===== config.mk =====
export PLATFORM = asap7
export DESIGN_NAME = ifu_prefetch
export DESIGN_NICKNAME = d
export VERILOG_FILES = /design/src/rtl/ifu_prefetch.sv
export SDC_FILE = /design/constraint.sdc
export NUM_CORES = 1
export LEC_CHECK = 0
export ABC_AREA = 1
export BUFFER_PORTS_ARGS = -buffer_cell BUFx2_ASAP7_75t_R
export CAP_MARGIN = 15
export CORE_AREA = 2 2 32.2 32.4
export CORNER = TC
export CTS_CLUSTER_DIAMETER = 25
export DETAILED_ROUTE_END_ITERATION = 6
export DIE_AREA = 0 0 34.2 34.4
export PLACE_DENSITY_LB_ADDON = 0.1
export SYNTH_ARGS = -nofsm -noshare
export SYNTH_HDL_FRONTEND = slang
export SYNTH_SLANG_ARGS = --single-unit

===== constraint.sdc =====
# times in ps, capacitances in fF
create_clock -name clk_i -period 340 [get_ports clk_i]
set_input_delay 68 -clock clk_i [delete_from_list [all_inputs] [get_ports clk_i]]
set_output_delay 68 -clock clk_i [all_outputs]
set_load 1 [all_outputs]

===== src/rtl/ifu_prefetch.sv =====
// ifu_prefetch: instruction prefetch unit. It fetches aligned AXI read bursts
// from fetch_pc into a DEPTH-entry {pc, inst} FIFO and presents the head entry
// to the decoder.
//
// Ports:
//   clk_i, rst_i                 clock, synchronous active-high reset
//   redirect_i, redirect_pc_i    flush the buffer and restart fetch at a new pc
//   inst_o, pc_o, valid_o,       head entry to the decoder; valid_o&ready_i pops
//   ready_i
//   ar*_o / arready_i            AXI read-address channel
//   r*_i / rready_o              AXI read-data channel (rid_i is ignored)
//   err_o                        sticky fetch error
//
// Optional feature: define IFU_PREFETCH_RRESP_CHECK_EN to act on rresp_i.
// An error beat is then dropped, err_o sets until reset, and fetching stops.
// Without the macro rresp_i is ignored and err_o stays 0.
module ifu_prefetch #(
   parameter int unsigned BURST_LEN = 4,
   parameter int unsigned DEPTH     = 8,
   parameter logic [31:0] RESET_PC  = 32'h3000_0000
) (
   input  logic        clk_i,
   input  logic        rst_i,
   input  logic        redirect_i,
   input  logic [31:0] redirect_pc_i,
   output logic [31:0] inst_o,
   output logic [31:0] pc_o,
   output logic        valid_o,
   input  logic        ready_i,
   output logic [3:0]  arid_o,
   output logic [31:0] araddr_o,
   output logic [7:0]  arlen_o,
   output logic [2:0]  arsize_o,
   output logic [1:0]  arburst_o,
   output logic        arvalid_o,
   input  logic        arready_i,
   input  logic [3:0]  rid_i,
   input  logic [31:0] rdata_i,
   input  logic [1:0]  rresp_i,
   input  logic        rlast_i,
   input  logic        rvalid_i,
   output logic        rready_o,
   output logic        err_o
);
   localparam int unsigned AW = (DEPTH > 1) ? $clog2(DEPTH) : 1;
   localparam int unsigned CW = $clog2(DEPTH + 1);

   typedef enum logic [1:0] {S_IDLE, S_REQ, S_DATA, S_DRAIN} state_e;

   state_e        state_q, state_d;
   logic [31:0]   fetch_pc_q, fetch_pc_d;
   logic [31:0]   ar_addr_q, ar_addr_d;
   logic [7:0]    ar_len_q, ar_len_d;
   logic          drain_q, drain_d;   // redirect arrived while AR still pending
   logic          err_q, err_d;
   logic [AW-1:0] rd_ptr_q, rd_ptr_d, wr_ptr_q, wr_ptr_d;
   logic [CW-1:0] count_q, count_d;
   logic [31:0]   pc_mem_q   [DEPTH];
   logic [31:0]   inst_mem_q [DEPTH];

   logic [31:0]   off, beats;
   logic [CW-1:0] free;
   logic          beat, push, pop, bad_beat;

`ifdef IFU_PREFETCH_RRESP_CHECK_EN
   assign bad_beat = rresp_i[1];
   logic unused_rsp;
   assign unused_rsp = ^{rid_i, rresp_i[0]};
`else
   assign bad_beat = 1'b0;
   logic unused_rsp;
   assign unused_rsp = ^{rid_i, rresp_i};
`endif

   function automatic logic [AW-1:0] ptr_inc(input logic [AW-1:0] p);
      return (p == AW'(DEPTH - 1)) ? '0 : p + AW'(1);
   endfunction

   // Beats left before the next BURST_LEN*4-byte boundary.
   assign off   = (fetch_pc_q >> 2) & (BURST_LEN - 1);
   assign beats = BURST_LEN - off;
   assign free  = CW'(DEPTH) - count_q;

   assign arid_o    = 4'd0;
   assign arsize_o  = 3'b010;
   assign arburst_o = 2'b01;
   assign arvalid_o = (state_q == S_REQ);
   assign araddr_o  = arvalid_o ? ar_addr_q : 32'd0;
   assign arlen_o   = arvalid_o ? ar_len_q : 8'd0;
   assign rready_o  = (state_q == S_DATA) || (state_q == S_DRAIN);
   assign err_o     = err_q;

   assign valid_o = (count_q != '0);
   assign inst_o  = valid_o ? inst_mem_q[rd_ptr_q] : 32'd0;
   assign pc_o    = valid_o ? pc_mem_q[rd_ptr_q] : 32'd0;

   assign beat = rvalid_i & rready_o;
   // A redirect flushes, so neither a push nor a pop survives it.
   assign push = (state_q == S_DATA) && beat && !redirect_i && !bad_beat && !err_q;
   assign pop  = valid_o && ready_i && !redirect_i;

   always_comb begin
      rd_ptr_d = rd_ptr_q;
      wr_ptr_d = wr_ptr_q;
      count_d  = count_q;
      if (redirect_i) begin
         rd_ptr_d = '0;
         wr_ptr_d = '0;
         count_d  = '0;
      end else begin
         if (push) wr_ptr_d = ptr_inc(wr_ptr_q);
         if (pop)  rd_ptr_d = ptr_inc(rd_ptr_q);
         count_d = count_q + CW'(push) - CW'(pop);
      end
   end

   always_comb begin
      state_d    = state_q;
      fetch_pc_d = fetch_pc_q;
      ar_addr_d  = ar_addr_q;
      ar_len_d   = ar_len_q;
      drain_d    = drain_q;
      err_d      = err_q;
      unique case (state_q)
         // Space for the whole burst is reserved up front, so push never overflows.
         S_IDLE: if (!redirect_i && !err_q && (32'(free) >= beats)) begin
            state_d   = S_REQ;
            ar_addr_d = fetch_pc_q;
            ar_len_d  = 8'(beats - 1);
            drain_d   = 1'b0;
         end
         // The address is latched, so a redirect cannot disturb a pending AR.
         S_REQ: begin
            if (arready_i) state_d = (drain_q || redirect_i) ? S_DRAIN : S_DATA;
            else if (redirect_i) drain_d = 1'b1;
         end
         S_DATA: begin
            if (push) fetch_pc_d = fetch_pc_q + 32'd4;
            if (beat && !redirect_i && bad_beat) err_d = 1'b1;
            if (beat && rlast_i) state_d = S_IDLE;
            else if (redirect_i) state_d = S_DRAIN;
         end
         S_DRAIN: if (beat && rlast_i) state_d = S_IDLE;
         default: state_d = S_IDLE;
      endcase
      if (redirect_i) fetch_pc_d = {redirect_pc_i[31:2], 2'b00};
   end

   always_ff @(posedge clk_i) begin
      if (rst_i) begin
         state_q    <= S_IDLE;
         fetch_pc_q <= {RESET_PC[31:2], 2'b00};
         ar_addr_q  <= 32'd0;
         ar_len_q   <= 8'd0;
         drain_q    <= 1'b0;
         err_q      <= 1'b0;
         rd_ptr_q   <= '0;
         wr_ptr_q   <= '0;
         count_q    <= '0;
      end else begin
         state_q    <= state_d;
         fetch_pc_q <= fetch_pc_d;
         ar_addr_q  <= ar_addr_d;
         ar_len_q   <= ar_len_d;
         drain_q    <= drain_d;
         err_q      <= err_d;
         rd_ptr_q   <= rd_ptr_d;
         wr_ptr_q   <= wr_ptr_d;
         count_q    <= count_d;
      end
   end

   always_ff @(posedge clk_i) begin
      if (push) begin
         pc_mem_q[wr_ptr_q]   <= fetch_pc_q;
         inst_mem_q[wr_ptr_q] <= rdata_i;
      end
   end
endmodule


==> summary.md, run 1 <==
| Metric | Value |
|---|---|
| Grt total ovfl | `0` |
| H-tree levels | `2` |
| Number of global-route vias before repair | `24,800` |
| Cell at the root of the clock tree | `BUFx8` |
| Main combinational cell family by area after synthesis | `compound AO/OA/AOI/OAI gates` |
| Outcome | `complete, but fails checks` |
| Post-synthesis xor/xnor area fraction | `0.00237` |
| Power Dens Cells | `10,600 mW/mm^2` |
| CTS tree | `done` |
| Complex-gate fraction of the synthesized area | `0.338` |
| Non-Filler Instances | `3,423` |
| Final instance area | `434 um^2` |
| Synth Area per Inst | `0.133 um^2` |
| Gate Count Post-Synth | `3,045` |
| # nets final | `3,195` |
| Global-route wire length before repair | `13,800 um` |
| Die extent in y | `34.4 um` |
| Static Leak | `448 nW` |
| Unrepaired setup endpoints after global routing | `true` |
| Net switching power | `1.17 mW` |
| CTS clk-pin slew, worst paths | `20 ps` |
| CTS Buf Count | `34` |
| Antenna viol nets, final | `0` |
| GRT Resource Usage Total | `0.0895` |
| Final Wtd Congestion | `0.551` |
| Die extent in x | `34.2 um` |
| CTS sink count | `574` |
| Worst hold path type | `in2reg` |
| Critical path fanouts, max | `12` |
| Clk buf depth | `3` |
| Site Rows | `112` |
| Clock skew | `10.4 ps` |
| HPWL Detailed | `6040 um` |
| Top_reg_cell synth | `DFFHQNx1` |
| Worst Setup Start Kind | `register` |
| Max cap viols | `0` |
| Crit end category | `output pin` |
| Tcrit/Tclk final | `1.28` |
| Post-synthesis simple-gate area fraction | `0.162` |
| Post-Syn Area | `406 um^2` |
| Fillers | `4,658` |
| Pre-Repair DR Iteration Count | `4` |
| Slew @ Worst Pin | `144 ps` |
| Final setup vio count | `99` |
| Initial Util | `0.445` |
| Post-route DRC | `0` |
| Clock latency on the worst-skew pair | `95 ps` |
| Largest net degree at the start of global routing | `77` |
| Arrival @ worst endpoint | `366 ps` |
| Core area | `911 um^2` |
| Vias per inst | `7.74` |
| Final hold violation count | `0` |
| Clock share of power | `0.346` |
| Final wirelength | `9010 um` |
| Dpl cell area | `413 um^2` |
| Peak supply drop | `4.85 mV` |
| Starting DRC count in detailed routing | `477` |
| Layout Area Growth over Synthesis | `6.97%` |
| Port bufs | `165` |
| Sequential area share after synthesis | `0.412` |
| # placed instances | `3,327` |
| Post-synth ARST share | `0` |
| Pint | `3.43 mW` |
| Die area | `0.00118 mm^2` |
| Via count | `26,500` |
| Final min period | `434 ps` |
| Final Max Slew Viols | `0` |
| Sequential group share of total power | `0.506` |
| Failing checks | `setup timing` |
| Distinct cell type count after synthesis | `39` |
| WS Path Type | `reg2out` |
| Share of layout cells above drive strength 1 | `0.154` |
| Slew headroom | `0.551` |
| # diodes | `0` |
| Max Freq | `2.31 GHz` |
| Combinational share of power | `0.148` |
| Adder-Cell Fraction of Synth Area | `0.000503` |
| Worst EP required | `272 ps` |
| Count of state elements after synthesis | `574` |
| Top-level I/O count | `194` |
| Sw Share | `0.255` |
| YS warnings | `1` |
| Fin worst setup slack | `-93.6 ps` |
| Post-DR wirelength/cell | `2.63 um` |
-- flip-flops by register name (all words and copies together) (netlist names), named ones only --
| register | cells |
|---|---|
| count_q | 4 |
| wr_ptr_q | 3 |
| ar_addr_q | 30 |
| drain_q | 1 |
| ar_len_q | 2 |
| state_q | 2 |
| inst_mem_q | 256 |
| pc_mem_q | 240 |
| fetch_pc_q | 30 |
| rd_ptr_q | 3 |
-- kinds of logic after synthesis --
family          Yosys count
flops                   574
simple gates            735
compound gates         1354
xor+xnor                  6
buf+inv                 373
fa+ha+maj                 1
other cells               2
-- routing by layer --
layer / global-route usage / part of all wire / wire [um] / up-vias
M1: - / - / - / 10400
M2: 0.210 / 0.42 / 3750 / 14900
M3: 0.189 / 0.49 / 4460 / 1064
M4: 0.0226 / 0.073 / 661 / 146
M5: 0.0111 / 0.016 / 144 / 0
M6: 0 / 0 / 0 / 0
M7: 0 / 0 / 0 / -
-- power by group through the flow --
stage,Clock [mW],Sequential (mW),Combinational (mW)
after floorplan,0,2.39,0.572
after global placement,0,2.40,0.634
after detailed placement,0,2.40,0.639
after CTS,1.61,2.34,0.684
after global routing,1.67,2.34,0.716
final,1.60,2.33,0.681
-- cells in the mapped netlist (8+ instances only) --
cell | n | share of area
AND2x2 | 15 | 0.0032
AND3x1 | 13 | 0.0028
AO21x1 | 724 | 0.16
AO22x1 | 8 | 0.0026
AOI21x1 | 559 | 0.16
AOI22x1 | 17 | 0.0061
BUFx12f | 25 | 0.016
BUFx2 | 194 | 0.035
BUFx3 | 41 | 0.0088
BUFx4f | 17 | 0.0049
BUFx6f | 32 | 0.011
DFFHQNx1 | 574 | 0.41
INVx1 | 44 | 0.0047
INVx2 | 15 | 0.0022
NAND2x1 | 49 | 0.011
NAND3x1 | 13 | 0.0051
NOR2x1 | 588 | 0.13
OA21x2 | 21 | 0.0053
OAI21x1 | 20 | 0.0057
OR3x1 | 47 | 0.010
-- placed cells by master (no fill, tap or decap), types with 15 or more instances in the layout --
| cell | n |
|---|---|
| DFFHQNx1 | 571 |
| AOI22x1 | 17 |
| NOR2x2 | 20 |
| INVx2 | 15 |
| AOI21x1 | 559 |
| AO21x1 | 724 |
| BUFx2 | 160 |
| OR3x1 | 46 |
| INVx1 | 40 |
| NOR2x1 | 569 |
| BUFx3 | 90 |
| OAI21x1 | 20 |
| BUFx6f | 57 |
| TIELOx1 | 18 |
| NAND2x1 | 49 |
| OA21x2 | 21 |
| BUFx16f | 33 |
-- what timing repair did --
item                                   4_1_cts  5_1_grt
hold buffers                                20        0
setup buffers                               10        1
setup endpoints to repair                   95      124
gates resized for setup                     77       23
endpoints found under the hold margin       20        0
cloned                                       3        1
pin swaps                                    1        9
-- layout make-up --
class                      instances  area (um^2)  area share
inverter                          62         3.22     0.00742
tap                              281         8.19      0.0189
clock buffer                      54         13.9      0.0320
tie                               20        0.875     0.00202
clock inverter                     7        0.671     0.00154
sequential                       574          167       0.386
timing repair buffer             329         34.4      0.0793
multi-input combinational       2096          205       0.473
-- through the flow --
stage,hold WS (ps),setup TNS (ps),setup slack (ps),power [mW],util
2_1_floorplan,50.5,0,39.8,2.96,-
3_3_place_gp,51.7,-1.82,-1.30,3.03,0.453
3_5_place_dp,52.2,-0.898,-0.859,3.04,0.453
4_1_cts,1.48,-6330,-96.1,4.63,0.476
5_1_grt,3.11,-7460,-109,4.72,0.476
6_report,9.96,-5899,-93.6,4.61,0.476
-- worst paths after layout --
path                            depth (start not counted)  slack (ps)                  startpoint                          end
worst min-delay path                                    3          10                 rdata_i[18]  inst_mem_q[4][18]$_DFFE_PP_
worst max register to register                          9          -3     state_q[1]$_SDFFE_PP0P_   inst_mem_q[5][7]$_DFFE_PP_
worst min register to register                          1          52  inst_mem_q[7][2]$_DFFE_PP_   inst_mem_q[7][2]$_DFFE_PP_
worst max-delay path                                    7         -94                    register                     pc_o[13]
-- worst max-delay path, cell delays in order, from the launching register on --
cell and delay [ps]:
DFFHQNx3 86, BUFx3 30, BUFx4 36, AO21x1 25, AO21x1 22, AO21x1 24
AOI21x1 20, BUFx2 27
Power figures use the tool's default switching activity.
==> run 2: changes to the inputs <==
--- a/config.mk
+++ b/config.mk
@@ -13,6 +13,7 @@
 export CTS_CLUSTER_DIAMETER = 25
 export DETAILED_ROUTE_END_ITERATION = 6
 export DIE_AREA = 0 0 34.2 34.4
+export GPL_TIMING_DRIVEN = 0
 export PLACE_DENSITY_LB_ADDON = 0.1
 export SYNTH_ARGS = -nofsm -noshare
 export SYNTH_HDL_FRONTEND = slang
==> constraint.sdc (replaced) <==
# times in ps, capacitances in fF
create_clock -name clk_i -period 551 [get_ports clk_i]
set_input_delay 110.2 -clock clk_i [delete_from_list [all_inputs] [get_ports clk_i]]
set_output_delay 110.2 -clock clk_i [all_outputs]
set_load 1 [all_outputs]
==> summary.md, run 2 (synthesis gave the netlist of run 1 again) <==
| Metric | Value |
|---|---|
| Setup WS pre-CTS | `94.0 ps` |
| GRT Resource Usage Total | `0.101` |
| Final Wtd Congestion | `0.562` |
| Crit path largest cell delay | `67 ps` |
| CTS tree | `done` |
| Static Leak | `455 nW` |
| Setup TNS | `0 ps` |
| Combinational share of power | `0.150` |
| Top-level I/O count | `194` |
| Die extent in y | `34.4 um` |
| WL M3 | `5140 um` |
| # placed instances | `3,476` |
| Die extent in x | `34.2 um` |
| CTS clk-pin slew, worst paths | `17 ps` |
| Clock share of power | `0.336` |
| Largest register FFs | `256` |
| Crit end category | `output pin` |
| Grt total ovfl | `0` |
| Most numerous cell on the critical path | `AO21x1` |
| Min-Delay Path Depth | `3` |
| Worst EP required | `441 ps` |
| Largest net degree at the start of global routing | `24` |
| Worst hold start | `redirect_pc_i[9]` |
| WS Path Type | `reg2out` |
| Tcrit/Tclk final | `0.970` |
| Initial Util | `0.445` |
| Final Max Slew Viols | `0` |
| Critical path fanouts, max | `10` |
| Post-DR wirelength/cell | `2.90 um` |
| Final min period | `534 ps` |
| RR Startpoint | `fetch_pc_q[4]$_SDFFE_PP0P_` |
| CTS Buf Count | `34` |
| Commonest non-fill, non-tap cell in the layout | `AO21x1` |
| Clock latency on the worst-skew pair | `96 ps` |
| Slew @ Worst Pin | `132 ps` |
| Number of global-route vias before repair | `25,500` |
| # diodes | `0` |
| Core area | `911 um^2` |
| Non-Filler Instances | `3,532` |
| CTS sink count | `574` |
| Starting DRC count in detailed routing | `334` |
| Sequential group share of total power | `0.514` |
| Commonest cells after routing, fill and taps aside | `AO21x1 (724), NOR2x1 (588), DFFHQNx1 (574)` |
| Via count | `27,700` |
| Post-route DRC | `0` |
| Post-CTS Hold Buffers | `0` |
| Share of layout cells above drive strength 1 | `0.174` |
| Slew headroom | `0.586` |
| Outcome | `complete, no violations` |
| Post-CTS Setup Bufs | `0` |
| Cells along the critical path | `BUFx3, INVx1, BUFx3, BUFx2, AO21x1, AO21x1, AO21x1, AOI21x1, BUFx2` |
| Sw Share | `0.258` |
| Power Dens Cells | `6390 mW/mm^2` |
| Worst Hold End | `fetch_pc_q[9]$_SDFFE_PP0P_` |
| Clk buf depth | `3` |
| Final setup vio count | `0` |
| Max Freq | `1.87 GHz` |
| Biggest regs | `inst_mem_q (256), pc_mem_q (240)` |
| # nets final | `3,308` |
| Pint | `2.07 mW` |
| Final wirelength | `10,200 um` |
| Arrival @ worst endpoint | `424 ps` |
| CTS resizes | `2` |
| HPWL Detailed | `7810 um` |
| Die area | `0.00118 mm^2` |
| Peak supply drop | `2.68 mV` |
| Global-route wire length before repair | `15,100 um` |
| Net switching power | `0.723 mW` |
| Cell at the root of the clock tree | `BUFx8` |
| WL M4 | `740 um` |
| Site Rows | `112` |
| Max cap viols | `0` |
| Unrepaired setup endpoints after global routing | `false` |
| Pre-Repair DR Iteration Count | `4` |
| Port bufs | `132` |
| R2r endpoint | `fetch_pc_q[26]$_SDFFE_PP0P_` |
| Fin worst setup slack | `16.7 ps` |
| Antenna viol nets, final | `0` |
| Vias per inst | `7.84` |
| Worst hold path type | `in2reg` |
| Slowest cell on the critical path | `DFFHQNx1` |
| Cell depth of the worst flop-to-flop path | `7` |
| Routed M2 length | `4110 um` |
| Final hold violation count | `0` |
| Clock skew | `10.8 ps` |
| Worst R2R Setup Slack | `204 ps` |
| Worst Setup Start Kind | `register` |
| H-tree levels | `2` |
| Layout Area Growth over Synthesis | `7.93%` |
| Most flops, register | `inst_mem_q` |
## run 2: through the flow
stage | hold slack (ps) | area, um^2 | util | power (mW)
global route | 33.8 | 438 | 0.481 | 2.86
global placement | 51.7 | 424 | 0.466 | 1.90
CTS | 31.6 | 438 | 0.481 | 2.81
detailed placement | 52.3 | 424 | 0.466 | 1.90
finish | 38.7 | 438 | 0.481 | 2.80
floorplan | 50.5 | 407 | - | 1.83
## run 2: area by class of cell
cell class                      instances  area [um^2]
Buffer                                310         31.2
Clock buffer                           50         12.9
Clock inverter                          7        0.656
Fill cell                            4730          473
Inverter                               62         3.06
Multi-Input combinational cell       2096          204
Sequential cell                       574          167
Tap cell                              281         8.19
Tie cell                               20        0.875
Timing Repair Buffer                  132         9.62
## run 2: worst max-delay path by stage
stage | endpoint | slack (ps) | cells after the start
after floorplan | inst_o[0] | 209 | 8
after global placement | pc_o[13] | 93 | 9
after detailed placement | pc_o[14] | 94 | 9
final | pc_o[16] | 17 | 9
after CTS | pc_o[14] | 2 | 9
after global routing | pc_o[19] | 4 | 9
## run 2: worst max-delay path: cells and delay by family (launching register included)
family / cells / cell delay [ps]
buffers and inverters: 5 / 160
flip-flops: 1 / 67
AO/OA/AOI/OAI: 4 / 96
## run 2: layer usage
layer,part of all wire,vias up,track usage
M3,0.50,1284,0.217
M7,0.00059,-,0.000471
M2,0.40,15600,0.231
M6,0,2,0
M5,0.024,2,0.0166
M4,0.072,169,0.0246
M1,-,10600,-
## run 2: power groups by stage
stage	registers, mW	logic [mW]	clock network [mW]
2_1_floorplan	1.47	0.353	0
6_report	1.44	0.419	0.940
3_3_place_gp	1.48	0.418	0
4_1_cts	1.44	0.422	0.947
5_1_grt	1.44	0.441	0.980
3_5_place_dp	1.48	0.421	0
==> run 3: changes to the inputs <==
==> config.mk (replaced) <==
export PLATFORM = asap7
export DESIGN_NAME = ifu_prefetch
export DESIGN_NICKNAME = d
export VERILOG_FILES = /design/src/rtl/ifu_prefetch.sv
export SDC_FILE = /design/constraint.sdc
export NUM_CORES = 1
export LEC_CHECK = 0
export BUFFER_PORTS_ARGS = -buffer_cell BUFx2_ASAP7_75t_R
export CAP_MARGIN = 15
export CORE_AREA = 2 2 32 32.2
export CORNER = TC
export CTS_CLUSTER_DIAMETER = 25
export DETAILED_ROUTE_END_ITERATION = 6
export DIE_AREA = 0 0 34 34.2
export GPL_TIMING_DRIVEN = 0
export PLACE_DENSITY_LB_ADDON = 0.1
export SETUP_SLACK_MARGIN = 2.0
export SYNTH_ARGS = -nofsm -noshare
export SYNTH_HDL_FRONTEND = slang
export SYNTH_SLANG_ARGS = --single-unit
==> summary.md, run 3 <==
| Metric | Value |
|---|---|
| Outcome | `complete, no violations` |
| Fillers | `4,677` |
| Crit end category | `output pin` |
| CTS clk-pin slew, worst paths | `17 ps` |
| HPWL Detailed | `8210 um` |
| Gate Count Post-Synth | `3,173` |
| Final min period | `536 ps` |
| Count leader, synth | `DFFHQNx1` |
| Post-synth ARST share | `0` |
| Multi-input logic area | `197 um^2` |
| Unrepaired setup endpoints after global routing | `true` |
| Clk buf depth | `3` |
| RR Startpoint | `state_q[0]$_SDFFE_PP0P_` |
| Final setup vio count | `0` |
| Post-route DRC | `0` |
| Most flops, register | `inst_mem_q` |
| Post-DR wirelength/cell | `3.06 um` |
| Largest net degree at the start of global routing | `25` |
| Die extent in x | `34 um` |
| Max cap viols | `0` |
| Vias per inst | `7.96` |
| CTS tree | `done` |
| Worst Hold End | `fetch_pc_q[30]$_SDFFE_PP0P_` |
| Cell depth of the worst flop-to-flop path | `9` |
| Sequential area share after synthesis | `0.417` |
| Grt total ovfl | `0` |
| # diodes | `0` |
| Biggest regs | `inst_mem_q (256), pc_mem_q (240)` |
| Via count | `29,400` |
| CTS sink count | `574` |
| Final wirelength | `11,300 um` |
| Commonest non-fill, non-tap cell in the layout | `DFFHQNx1` |
| Area leader, netlist | `DFFHQNx1` |
| Final Wtd Congestion | `0.590` |
| Slew @ Worst Pin | `145 ps` |
| Worst Setup Start Kind | `register` |
| Max Freq | `1.86 GHz` |
| Power Dens Cells | `6380 mW/mm^2` |
| Number of global-route vias before repair | `26,300` |
| Post-Syn Area | `401 um^2` |
| Site Rows | `111` |
| Antenna viol nets, final | `0` |
| Share of the synthesized area in the top cell type | `0.417` |
| Die area | `0.00116 mm^2` |
| Port bufs | `164` |
| Setup TNS | `0 ps` |
| Post-synthesis xor/xnor area fraction | `0.00680` |
| Clock skew | `10.4 ps` |
| Critical path fanouts, max | `10` |
| Static Leak | `464 nW` |
| R2r endpoint | `count_q[2]$_SDFF_PP0_` |
| Pre-Repair DR Iteration Count | `4` |
| Largest register FFs | `256` |
| Final Max Slew Viols | `0` |
| Largest cells by area after synthesis | `DFFHQNx1 (42%), NAND2x1 (9.4%), OA211x2 (7.5%), AND2x2 (5.4%), OA21x2 (5.3%)` |
| Post-synthesis simple-gate area fraction | `0.249` |
| YS warnings | `1` |
| Peak supply drop | `2.39 mV` |
| Top_reg_cell synth | `DFFHQNx1` |
| Final hold violation count | `0` |
| Final design utilization | `0.487` |
| Clock latency on the worst-skew pair | `96 ps` |
| Main combinational cell family by area after synthesis | `simple AND/OR/NAND/NOR gates` |
| CTS Buf Count | `34` |
| GRT Resource Usage Total | `0.112` |
| Share of layout cells above drive strength 1 | `0.398` |
| Arrival @ worst endpoint | `426 ps` |
| Top post-synthesis cells by count | `DFFHQNx1 (574), NAND2x1 (432), INVx1 (280)` |
| Distinct cell type count after synthesis | `37` |
| # placed instances | `3,633` |
| Adder-Cell Fraction of Synth Area | `0.000509` |
| Layout Area Growth over Synthesis | `8.87%` |
| FF+latch area | `167 um^2` |
| Complex-gate fraction of the synthesized area | `0.235` |
| Worst hold path type | `in2reg` |
| H-tree levels | `2` |
| Worst R2R Setup Slack | `132 ps` |
| WS Path Type | `reg2out` |
| Worst EP required | `441 ps` |
| Slew headroom | `0.547` |
| Initial Util | `0.447` |
| Tcrit/Tclk final | `0.974` |
| Die extent in y | `34.2 um` |
| Starting DRC count in detailed routing | `639` |
| Min-Delay Path Depth | `2` |
| Commonest cells after routing, fill and taps aside | `DFFHQNx1 (573), NAND2x1 (432), BUFx2 (393)` |
| Count of state elements after synthesis | `574` |
| Non-Filler Instances | `3,695` |
| Worst hold start | `redirect_pc_i[30]` |
| Synth Area per Inst | `0.126 um^2` |
| Top-level I/O count | `194` |
| # nets final | `3,471` |
| Core area | `897 um^2` |
| Global-route wire length before repair | `16,200 um` |
| Cell at the root of the clock tree | `BUFx8` |
[run 3: cell count changes after synthesis, moves of 236 or more]
cell / change
AO21x1: -567
AOI21x1: -452
INVx1: +236
NAND2x1: +383
NOR2x1: -454
OA211x2: +259
[run 3: logic make-up (layout without fill, tap and decap cells)]
group	after synthesis	after routing
buffers and inverters	581	807
adder cells (fa/ha/maj)	1	1
flip-flops	574	574
XOR/XNOR	17	17
other	2	20
AND/OR/NAND/NOR	1130	1130
AO/OA/AOI/OAI	868	868
[run 3: per-stage QoR]
| stage | cell area, um^2 | hold slack [ps] | setup WS [ps] | power [mW] |
|---|---|---|---|---|
| 2_1_floorplan | 402 | 53.5 | 156 | 1.77 |
| 6_report | 437 | 33.9 | 14.6 | 2.79 |
| 3_3_place_gp | 422 | 54.5 | 61.2 | 1.84 |
| 3_5_place_dp | 422 | 54.9 | 61.1 | 1.84 |
| 4_1_cts | 436 | 28.0 | 2.60 | 2.79 |
| 5_1_grt | 437 | 27.6 | 1.46 | 2.84 |
[run 3: report_power, final]
group          switching, mW  internal (mW)  leakage [nW]
clock network          0.455          0.526          22.0
registers             0.0515           1.35           125
logic                  0.170          0.231           317
[run 3: repair_timing]
item / CTS / global route
setup buffers: 0 / 2
gates resized for setup: 3 / 8
hold buffers: 0 / 0
gates cloned: 0 / 0
endpoints found under the setup margin: 62 / 23
[run 3: layout make-up]
cell class                      instances  share of cell area
Buffer                                299              0.0557
Clock buffer                           52              0.0312
Clock inverter                          8             0.00170
Inverter                              282              0.0284
Multi-Input combinational cell       2016               0.451
Sequential cell                       574               0.383
Tap cell                              278              0.0186
Tie cell                               20             0.00200
Timing Repair Buffer                  166              0.0278
[run 3: worst max-delay path, stage by stage, from the launching register on]
cell and delay [ps]:
DFFHQNx1 49, BUFx2 39, BUFx2 50, BUFx2 55
NAND2x1 14, OA211x2 41, OR3x1 29, AND3x1 20
BUFx2 21
[run 3: per-layer routing]
layer / vias up / track usage / wire, um
M3: 1675 / 0.239 / 5650
M7: - / 0 / 0
M2: 16600 / 0.256 / 4380
M6: 0 / 0 / 0
M4: 212 / 0.0270 / 971
M1: 10900 / - / -
M5: 2 / 0.0207 / 296
[run 3: worst max-delay path by stage]
stage,from,to,slack (ps),cells past startpoint
6_report,register,inst_o[29],15,8
5_1_grt,register,inst_o[29],1,8
4_1_cts,register,pc_o[8],3,7
3_5_place_dp,register,pc_o[8],61,7
3_3_place_gp,register,pc_o[7],61,7
2_1_floorplan,rvalid_i,count_q[2]$_SDFF_PP0_,156,9
